## config.mk

```make
export PLATFORM = ihp-sg13g2
export DESIGN_NAME = inst_loader
export DESIGN_NICKNAME = d
export VERILOG_FILES = /design/src/rtl/inst_loader.sv
export SDC_FILE = /design/constraint.sdc
export NUM_CORES = 1
export LEC_CHECK = 0
export ABC_AREA = 1
export BUFFER_PORTS_ARGS = -buffer_cell sg13g2_buf_2
export CAP_MARGIN = 25
export CORE_MARGIN = 20
export CORE_UTILIZATION = 35
export DETAILED_ROUTE_END_ITERATION = 12
export SLEW_MARGIN = 30
export SYNTH_ARGS = -nofsm -noshare
export SYNTH_HDL_FRONTEND = slang
export SYNTH_SLANG_ARGS = --single-unit
```

## constraint.sdc

```tcl
create_clock -name clk -period 2.03 [get_ports clk]
set_clock_uncertainty 0.1 [all_clocks]
set_input_delay 0.203 -clock clk [delete_from_list [all_inputs] [get_ports clk]]
set_output_delay 0.203 -clock clk [all_outputs]
set_load 0.01 [all_outputs]
```

## src/rtl/inst_loader.sv

```systemverilog
// inst_loader: loads a length-prefixed big-endian byte stream into instruction memory; define LOADER_CHECKSUM_EN for an XOR trailer check
module inst_loader #(
  parameter int ADDR_W    = 8,
  parameter int MAX_WORDS = 256
) (
  input  logic              clk,
  input  logic              reset,
  input  logic              start,
  input  logic [7:0]        byte_in,
  input  logic              byte_valid,
  output logic              byte_ready,
  output logic              wr_en,
  output logic [ADDR_W-1:0] wr_addr,
  output logic [31:0]       wr_data,
  output logic [15:0]       word_count,
  output logic              busy,
  output logic              done,
  output logic              err,
  output logic              cpu_reset
);
`ifdef LOADER_CHECKSUM_EN
  typedef enum logic [2:0] {IDLE, LEN_HI, LEN_LO, DATA, CHK, DONE, ERR} state_t;
  localparam state_t FIN = CHK;
  logic [7:0] sum;
`else
  typedef enum logic [2:0] {IDLE, LEN_HI, LEN_LO, DATA, DONE, ERR} state_t;
  localparam state_t FIN = DONE;
`endif
  localparam logic [16:0] MAX = 17'(MAX_WORDS);
  state_t      state;
  logic [23:0] sh;
  logic [1:0]  bcnt;
  logic [15:0] idx;
  logic        acc;
  logic [15:0] len;
  assign acc = byte_valid && byte_ready;
  assign len = {word_count[15:8], byte_in};
`ifdef LOADER_CHECKSUM_EN
  assign busy = state inside {LEN_HI, LEN_LO, DATA, CHK};
`else
  assign busy = state inside {LEN_HI, LEN_LO, DATA};
`endif
  assign byte_ready = busy;
  assign done       = state == DONE;
  assign err        = state == ERR;
  assign cpu_reset  = state != DONE;
  // load sequencer: header parse, word assembly with one write strobe per word, optional trailer check
  always_ff @(posedge clk or negedge reset) begin
    if (!reset) begin
      state      <= IDLE;
      wr_en      <= 1'b0;
      wr_addr    <= '0;
      wr_data    <= '0;
      word_count <= '0;
      sh         <= '0;
      bcnt       <= '0;
      idx        <= '0;
`ifdef LOADER_CHECKSUM_EN
      sum        <= '0;
`endif
    end else begin
      wr_en <= 1'b0;
      case (state)
        IDLE, DONE, ERR: if (start) begin
          state <= LEN_HI;
          bcnt  <= '0;
          idx   <= '0;
`ifdef LOADER_CHECKSUM_EN
          sum   <= '0;
`endif
        end
        LEN_HI: if (acc) begin
          word_count <= {byte_in, 8'h00};
          state      <= LEN_LO;
        end
        LEN_LO: if (acc) begin
          word_count <= len;
          state      <= {1'b0, len} > MAX ? ERR : (len == 16'd0 ? FIN : DATA);
        end
        DATA: if (acc) begin
          sh   <= {sh[15:0], byte_in};
          bcnt <= bcnt + 2'd1;
`ifdef LOADER_CHECKSUM_EN
          sum  <= sum ^ byte_in;
`endif
          if (bcnt == 2'd3) begin
            wr_en   <= 1'b1;
            wr_data <= {sh, byte_in};
            wr_addr <= idx[ADDR_W-1:0];
            idx     <= idx + 16'd1;
            if (idx + 16'd1 == word_count) state <= FIN;
          end
        end
`ifdef LOADER_CHECKSUM_EN
        CHK: if (acc) state <= byte_in == sum ? DONE : ERR;
`endif
        default: state <= IDLE;
      endcase
    end
  end
endmodule

```

==> results.md, run 1 <==
* Peak Freq at 0.4921 GHz
* Setup TNS after final layout at -0.002026 ns
* Synth top area share at 60.03%
* Wirelength per Cell at 25.26 um
* Vias at 3775
* Peak supply drop at 8.078 mV
* Core footprint at 23220 um^2
* Die Footprint at 37720 um^2
* FF-to-FF path depth at 14
* Combinational Power Share at 20.5%
* Placed inst area at 9221 um^2
* DRC viols at 0
* Vias per cell at 5.685
* Internal power at 5.696 mW
* Syn_area_per_cell at 16.13 um^2
* Worst-Margin Slew at 0.3684 ns
* First-pass GRT wire length at 25590 um
* Psw at 1.763 mW
* Outcome: finished, violations left
* Fin. max-slew vios at 0
* DR pass1 iterations at 4
* Seq pwr share at 55.7%
* P per Cell Area at 732.8 nW/um^2
* Yosys reg bits at 102
* Initial core utilization at 35.84%
* Tap Cells at 0
* RSZ-0062 raised after global routing: yes
* Commonest cells after routing, fill and taps aside: dfrbpq_1, nand2_1, inv_1
* Switching part of the total power at 23.63%
* Routability Congestion at 0.5280
* FF-to-FF setup slack at -0.002 ns
* Worst Setup Start Kind: flip-flop
* Sequential area share after synthesis at 60.03%
* CTS clk-pin slew, worst paths at 0.03 ns
* Synthesis Warnings at 1
* Initial antenna violation count at 0
* TritonCTS sink count at 102
* # Max-Cap Violations at 0
* Reg2reg end: state[1]
* Fill cells at 1374
* Final period utilization at 100.1%
* Vias in the first global route at 3910
* Hpwl dp at 13090 um
* Top post-synthesis cells by area: dfrbpq_1, nand2_1, o21ai_1
* Leakage at 879.9 nW
* DRT antenna net count at 0
* Antenna diodes at 0
* CP endpoint kind: flip-flop
* Std-Cell Rows at 40
* Fin worst setup slack at -0.002026 ns
* Grt ovf at 0
* CTS tree: built
* Top Ports at 74
* Area leader, netlist: dfrbpq_1
* Min Tclk post-route at 2.032 ns
* CP Max Fanout at 4
* Die Ht at 194.2 um
* 1st-iter DRT viols at 126
* Min-delay src: byte_in[6]
* Design area at 10180 um^2
* Largest net degree at the start of global routing at 17
* Clock buffer count from CTS at 17
* Final Hold Fails at 0
* Worst R2R Start: idx[1]
* Failing checks: fanout limit, setup timing
* Worst Setup SP: idx[1]
* Critical Path AT at 2.10 ns
* DRT Wirelength at 16770 um
* Fin nets at 668
* Class of the most critical setup path: flip-flop to flip-flop
* Clk buf depth at 2
* Tot GR Track Use at 5.997%
* Hold Path Depth at 3
* Max_slew headroom at 85.31%
* Final core utilization at 43.84%
* Post-Syn Area at 8324 um^2
* Root buf cell: buf_8
* HP Class: input port to flip-flop
* Syn nets at 528
* Max-fanout violation count at 1
* Final setup fails at 1
* H-tree levels at 4
* Worst-Skew Late Latency at 0.29 ns
* Synth-to-Final Area Change at 22.30%
* IO Port Bufs at 73
* Clock power share at 23.8%
* Synth cell types at 23
* Tot Pwr at 7.460 mW
* WHS Endpoint: sh[6]
* Cells after synthesis at 516
* Worst Path Required at 2.10 ns
* Share of cells above drive strength 1 at 16.11%
* Die X-Extent at 194.2 um
* Commonest non-fill, non-tap cell in the layout: dfrbpq_1
[logic make-up after synthesis]
| kind of cell | share of synthesized area, % |
|---|---|
| AO/OA/AOI/OAI | 11.38 |
| XOR/XNOR | 2.441 |
| buffers and inverters | 6.648 |
| flip-flops | 60.03 |
| AND/OR/NAND/NOR | 19.51 |
[synth_stat cells]
cell,n
dfrbpq_1,102
nand2_1,98
inv_1,72
nor2_1,59
o21ai_1,56
a21oi_1,43
nand3_1,27
buf_1,19
xnor2_1,11
nand4_1,6
nor3_1,4
a21o_1,3
nor3_2,3
xor2_1,3
nand2_2,2
a22oi_1,1
and3_1,1
buf_8,1
nand2b_1,1
nand3b_1,1
nor2b_1,1
nor2b_2,1
nor4_1,1
[worst max-delay path, cell delays in order (launching register included)]
cell and delay (ns):
dfrbpq_2 0.19, nand3_1 0.16, nor3_2 0.14, nand4_1 0.17
nor3_2 0.19, nand4_1 0.25, nand2_1 0.10, nand2_2 0.08
xnor2_1 0.10, nor2b_2 0.13, nand3_1 0.09, nand2_2 0.06
nand2_2 0.06, nand2_1 0.04, nand2_1 0.05
[worst max-delay path by stage]
stage	end
floorplan	state[0]
global placement	state[0]
detailed placement	state[1]
CTS	state[1]
global route	state[1]
finish	state[1]
[through the flow]
| step | setup WS (ns) | std cells | hold WS (ns) |
|---|---|---|---|
| after floorplan | 0.1366 | 516 | 0.1679 |
| after global placement | 0.1482 | 623 | 0.1769 |
| after detailed placement | 0.05955 | 623 | 0.1822 |
| after CTS | 0.03025 | 653 | 0.001450 |
| after global routing | -0.1823 | 664 | 0.002253 |
| final | -0.002026 | 664 | 0.01027 |
[flip-flops by register name, indices dropped and copies added, names as in the netlist]
signal,count
wr_data,32
sh,24
wr_en,1
word_count,16
wr_addr,8
state,3
bcnt,2
idx,16
[timing repair]
item | in CTS | in global routing
endpoints found under the hold margin | 3 | 0
hold buffers | 3 | 0
setup buffers | 0 | 11
resized for setup | 0 | 9
endpoints found under the setup margin | 0 | 3
[metal layers]
metal / wire (um) / up-vias / GRT usage (%)
Metal2: 8894 / 1698 / 14.70
Metal3: 7571 / 59 / 9.807
Metal5: 0 / - / 0
Metal4: 304 / 0 / 0
Metal1: - / 2018 / -
[layout make-up]
class / instances / area, um^2 / area share, %
flip-flops and latches: 102 / 5002 / 49.14
inverters: 72 / 391.9 / 3.850
clock inverters: 10 / 54.43 / 0.5347
multi-input cells: 322 / 2792 / 27.43
clock buffers: 17 / 749.3 / 7.361
repair buffers: 141 / 1190 / 11.69
[power by group through the flow]
stage / clock, mW / sequential [mW] / combinational, mW
final: 1.77 / 4.16 / 1.53
after CTS: 1.80 / 4.17 / 1.57
after global placement: 0 / 4.18 / 1.52
after global routing: 1.87 / 4.23 / 1.73
after detailed placement: 0 / 4.19 / 1.55
after floorplan: 0 / 4.20 / 0.716
No activity file was read; power rests on OpenSTA's default activity.
==> run 2, diff against run 1 <==
--- a/config.mk
+++ b/config.mk
@@ -11,6 +11,7 @@
 export CORE_MARGIN = 20
 export CORE_UTILIZATION = 35
 export DETAILED_ROUTE_END_ITERATION = 12
+export HOLD_SLACK_MARGIN = 0.1
 export SLEW_MARGIN = 30
 export SYNTH_ARGS = -nofsm -noshare
 export SYNTH_HDL_FRONTEND = slang
==> run 2 against run 1 <==
Compared with the run above:
- the run still ends with fanout limit, setup timing unresolved
- via count up 0.66%
- final cell count up 1.1%
- setup slack got worse by 0.0047 ns
- critical path type unchanged
==> results.md, run 2 (same netlist as run 1, synthesis figures left out) <==
* Placed inst area at 9221 um^2
* Peak supply drop at 8.077 mV
* Critical Path AT at 2.11 ns
* Worst Path Required at 2.10 ns
* Tap Cells at 0
* CTS tree: built
* Design area at 10290 um^2
* DRT antenna net count at 0
* Leakage at 876.4 nW
* IO Port Bufs at 73
* WHS Endpoint: bcnt[0]
* Die Footprint at 37720 um^2
* Worst-Margin Slew at 0.3717 ns
* Outcome: finished, violations left
* Final hold slack at 0.1323 ns
* Leading registers by flop count: wr_data (32), sh (24)
* Share of cells above drive strength 1 at 15.95%
* Fin worst setup slack at -0.006767 ns
* Initial antenna violation count at 0
* Reg2reg end: state[1]
* DR pass1 iterations at 4
* Min-delay src: byte_valid
* Failing checks: fanout limit, setup timing
* CP endpoint kind: flip-flop
* Vias at 3800
* Register with the most flip-flops: wr_data
* Final setup fails at 1
* Setup TNS after final layout at -0.006767 ns
* Commonest non-fill, non-tap cell in the layout: dfrbpq_1
* Tot GR Track Use at 6.013%
* Busiest grt layer: Metal2
* Final Hold Fails at 0
* Peak Freq at 0.4910 GHz
* Wirelength per Cell at 25.07 um
* RSZ-0062 raised after global routing: yes
* Synth-to-Final Area Change at 23.67%
* Max-fanout violation count at 1
* CTS clk-pin slew, worst paths at 0.03 ns
* 1st-iter DRT viols at 162
* Commonest cells after routing, fill and taps aside: dfrbpq_1, nand2_1, inv_1
* FF-to-FF path depth at 14
* Final period utilization at 100.3%
* Fin nets at 675
* Clk buf depth at 2
* FF-to-FF setup slack at -0.007 ns
* Metal2 Use GR at 14.82%
* Worst Setup Start Kind: flip-flop
* TritonCTS sink count at 102
* Core footprint at 23220 um^2
* Top Ports at 74
* Root buf cell: buf_8
* Largest net degree at the start of global routing at 17
* Class of the most critical setup path: flip-flop to flip-flop
* Fin. max-slew vios at 0
* Routability Congestion at 0.5280
* Hpwl dp at 13090 um
* Antenna diodes at 0
* Vias per cell at 5.663
* P per Cell Area at 725.6 nW/um^2
* Worst-Skew Late Latency at 0.29 ns
* Hold Path Depth at 5
* Grt ovf at 0
* Vias in the first global route at 3932
* DRT Wirelength at 16820 um
* Min Tclk post-route at 2.037 ns
* Clock buffer count from CTS at 17
* Metal3 usage at 9.770%
* Die Ht at 194.2 um
* CP Max Fanout at 4
* Metal4 Use GR at 0%
* Max_slew headroom at 85.17%
* Worst R2R Start: idx[1]
* Initial core utilization at 35.84%
* Max reg flops at 32
* # Max-Cap Violations at 0
* HP Class: input port to flip-flop
* DRC viols at 0
* H-tree levels at 4
* Std-Cell Rows at 40
* Die X-Extent at 194.2 um
* First-pass GRT wire length at 25700 um
==> run 2: cell count changes in the layout (fill, tap and decap cells not counted), sizes merged <==
| cell | before | now |
|---|---|---|
| dlygate4sd3 | 3 | 10 |
==> run 2: worst max-delay path by stage <==
stage	start	end	slack, ns	cells past startpoint
2_1_floorplan	idx[0]	state[0]	0.14	14
3_3_place_gp	idx[2]	state[0]	0.15	15
3_5_place_dp	idx[2]	state[1]	0.06	15
4_1_cts	idx[2]	state[1]	0.03	14
5_1_grt	idx[2]	state[1]	-0.18	15
6_report	idx[1]	state[1]	-0.007	14
==> run 2: what timing repair did <==
action,CTS,global route
resized for setup,0,9
endpoints found under the setup margin,0,3
setup buffers,0,11
hold endpoints to repair,35,0
hold buffers,10,0
==> run 2: metal layers <==
layer / vias up / wire (um)
Metal5: - / 0
Metal4: 0 / 310
Metal3: 68 / 7540
Metal2: 1699 / 8973
Metal1: 2033 / -
==> run 2: metrics by stage <==
stage / power [mW] / setup WS, ns / utilization [%] / cells
3_5_place_dp: 5.741 / 0.05955 / 39.70 / 623
2_1_floorplan: 4.919 / 0.1366 / - / 516
5_1_grt: 7.845 / -0.1823 / 44.33 / 671
3_3_place_gp: 5.691 / 0.1482 / 39.70 / 623
6_report: 7.470 / -0.006767 / 44.33 / 671
4_1_cts: 7.552 / 0.03025 / 43.87 / 660
==> run 2: critical path, cell delays in order, from the launching register on <==
cell,delay [ns]
dfrbpq_2,0.19
nand3_1,0.16
nor3_2,0.14
nand4_1,0.17
nor3_2,0.19
nand4_1,0.25
nand2_1,0.10
nand2_2,0.08
xnor2_1,0.10
nor2b_2,0.13
nand3_1,0.09
nand2_2,0.06
nand2_2,0.06
nand2_1,0.05
nand2_1,0.05
==> run 2: layout make-up <==
class	instances	area [um^2]
clock buffers	17	749.3
clock inverters	10	54.43
fillers	1361	12930
inverters	72	391.9
multi-input cells	322	2792
flip-flops and latches	102	5002
repair buffers	148	1305
==> run 2: power by group <==
| part | total (mW) | switching [mW] | internal (mW) |
|---|---|---|---|
| Clock | 1.77 | 0.580 | 1.19 |
| Combinational | 1.54 | 0.868 | 0.670 |
| Sequential | 4.16 | 0.318 | 3.84 |
==> run 3, diff against run 2 <==
--- a/config.mk
+++ b/config.mk
@@ -5,13 +5,14 @@
 export SDC_FILE = /design/constraint.sdc
 export NUM_CORES = 1
 export LEC_CHECK = 0
-export ABC_AREA = 1
+export ABC_AREA = 0
 export BUFFER_PORTS_ARGS = -buffer_cell sg13g2_buf_2
 export CAP_MARGIN = 25
 export CORE_MARGIN = 20
-export CORE_UTILIZATION = 35
+export CORE_UTILIZATION = 52
 export DETAILED_ROUTE_END_ITERATION = 12
 export HOLD_SLACK_MARGIN = 0.1
+export PLACE_DENSITY = 0.78
 export SLEW_MARGIN = 30
 export SYNTH_ARGS = -nofsm -noshare
 export SYNTH_HDL_FRONTEND = slang
==> run 3 against run 2 <==
Compared with the run above:
- the flow finishes with violations (fanout limit)
- setup slack improved by 0.35 ns
- fmax grew 21%
- sequential power fell by 14%
- non-clock buffer count down 16
- power fell by 23%
- critical path type is now input port to flip-flop
- critical endpoint is now wr_data[20]
==> results.md, run 3 <==
* Critical path buffer and inverter count at 6
* Area leader, netlist: dfrbpq_1
* Vias at 3615
* DRT Wirelength at 16650 um
* Metal4 WL at 562 um
* Top Ports at 74
* CP Max Fanout at 8
* Vias in the first global route at 3753
* Fin nets at 586
* Syn nets at 472
* Antenna diodes at 0
* Worst Setup Start Kind: input port
* Yosys reg bits at 102
* CTS tree: built
* Min Tclk post-route at 1.683 ns
* Max reg flops at 32
* Total setup buffers inserted after CTS at 0
* Initial core utilization at 53.68%
* Final core utilization at 60.96%
* Post-Syn Area at 9106 um^2
* TritonCTS sink count at 102
* Initial antenna violation count at 0
* Synthesis Warnings at 1
* Slowest-stage cell, CP: dlygate4sd3_1
* Cell chain of the critical path: dlygate4sd3_1 -> buf_2 -> inv_1 -> nor4_2 -> nand2b_1 -> inv_4 -> buf_1 -> buf_1 -> mux2_1
* First-pass GRT wire length at 25680 um
* Vias per cell at 6.211
* Largest net degree at the start of global routing at 17
* Root buf cell: buf_4
* Top post-synthesis cells by area: dfrbpq_1, mux2_1, o21ai_1
* Synth-to-Final Area Change at 13.57%
* Critical Path AT at 1.80 ns
* Metal3 wire len at 7391 um
* CTS clk-pin slew, worst paths at 0.04 ns
* Clock buffer count from CTS at 17
* Hpwl dp at 12800 um
* Grt ovf at 0
* 1st-iter DRT viols at 213
* Design area at 10340 um^2
* Cells after synthesis at 460
* Leading registers by flop count: wr_data (32), sh (24)
* Worst Path Required at 2.15 ns
* Max incr delay on CP at 0.36 ns
* Peak supply drop at 6.236 mV
* Tot GR Track Use at 7.793%
* Clk buf depth at 2
* Metal2 Wirelength at 8696 um
* RSZ-0062 raised after global routing: no
* Routability Congestion at 0.5052
* HP Class: flip-flop to flip-flop
* Commonest cells after routing, fill and taps aside: dfrbpq_1, mux2_1, buf_2
* Syn_area_per_cell at 19.80 um^2
* Most frequent cell on the critical path: buf_1
* PostCTS Resize Cnt at 0
* Synth top area share at 54.87%
* Count leader, synth: dfrbpq_1
* Core footprint at 16960 um^2
* Register with the most flip-flops: wr_data
* # Max-Cap Violations at 0
* Tot Pwr at 5.788 mW
* CP endpoint kind: flip-flop
* Final setup fails at 0
* Commonest non-fill, non-tap cell in the layout: dfrbpq_1
* Std-Cell Rows at 34
* Share of cells above drive strength 1 at 18.21%
* Outcome: finished, violations left
* Wirelength per Cell at 28.61 um
* Max_slew headroom at 82.65%
* Worst-Skew Late Latency at 0.34 ns
* Setup TNS after final layout at 0 ns
* Peak Freq at 0.5943 GHz
* Class of the most critical setup path: input port to flip-flop
* Die X-Extent at 172.3 um
* Leakage at 480.1 nW
* Synth cell types at 33
* H-tree levels at 4
* DRC viols at 0
* DR pass1 iterations at 4
* Final Hold Fails at 0
* Final period utilization at 82.89%
* Max-fanout violation count at 1
* P per Cell Area at 559.7 nW/um^2
* Tap Cells at 0
* Sequential area share after synthesis at 54.87%
* Die Ht at 172.3 um
* Die Footprint at 29700 um^2
* Fin. max-slew vios at 0
* Final hold slack at 0.1831 ns
* Prevailing post-synth register cell: dfrbpq_1
* IO Port Bufs at 73
* Placed inst area at 9716 um^2
* Failing checks: fanout limit
* CP delay by family, top: buffers and inverters
* Most frequent cells after synthesis: dfrbpq_1, mux2_1, o21ai_1
* DRT antenna net count at 0
* Worst-Margin Slew at 0.4350 ns
[run 3: cell types whose count changed in the layout (fill, tap and decap cells not counted), moves of 17 or more]
| cell | change |
|---|---|
| nor2_1 | -39 |
| inv_1 | -60 |
| mux2_1 | +76 |
| nand2_1 | -60 |
| a21oi_1 | -23 |
| buf_1 | -17 |
[run 3: worst paths after layout]
kind | start | end | slack [ns] | cells past startpoint
worst max register to register | idx[3] | state[1] | 0.37 | 8
worst min-delay path | wr_addr[5] | wr_addr[5] | 0.18 | 2
worst min register to register | wr_addr[5] | wr_addr[5] | 0.18 | 2
min in group asynchronous | reset | idx[1] | 0.39 | 2
max in group asynchronous | reset | sh[18] | 0.96 | 4
worst max-delay path | byte_valid | wr_data[20] | 0.35 | 9
[run 3: final cells by class]
class	instances	area (um^2)
timing repair buffer	132	1203
inverter	15	90.72
multi-input combinational	306	3605
fill	845	6623
clock inverter	10	54.43
clock buffer	17	391.9
sequential	102	4997
[run 3: cell families after synthesis]
family	after synthesis	share of synthesized area [%]
xor+xnor	15	2.391
simple gates	136	13.77
compound gates	79	8.285
flops	102	54.87
mux	76	15.14
buf+inv	52	5.539
[run 3: tightest hold or removal path: stages, from the launching register on]
cell      delay (ns)
dfrbpq_1        0.18
nand2_1         0.03
o21ai_1         0.04
[run 3: report_power, final]
part           total (mW)  switching (mW)  internal (mW)
clock network        1.10           0.485          0.610
logic                1.12           0.557          0.563
registers            3.57           0.279           3.29
total                5.79            1.32           4.47
[run 3: through the flow]
step | cells | worst slack (ns)
6_report | 582 | 0.3472
5_1_grt | 582 | 0.2380
4_1_cts | 582 | 0.3437
3_5_place_dp | 544 | 0.3699
3_3_place_gp | 544 | 0.4299
2_1_floorplan | 460 | 0.6079
[run 3: timing repair]
action                                  CTS  global route
hold buffers                             11             0
hold endpoints to repair                 35             0
endpoints found under the setup margin    0             0
[run 3: layer usage]
metal | track usage [%] | vias to the layer above | part of all wire (%)
Metal1 | - | 1916 | -
Metal2 | 19.72 | 1601 | 52
Metal3 | 12.22 | 98 | 44
Metal4 | 0.09325 | 0 | 3.4
Metal5 | 0 | - | 0
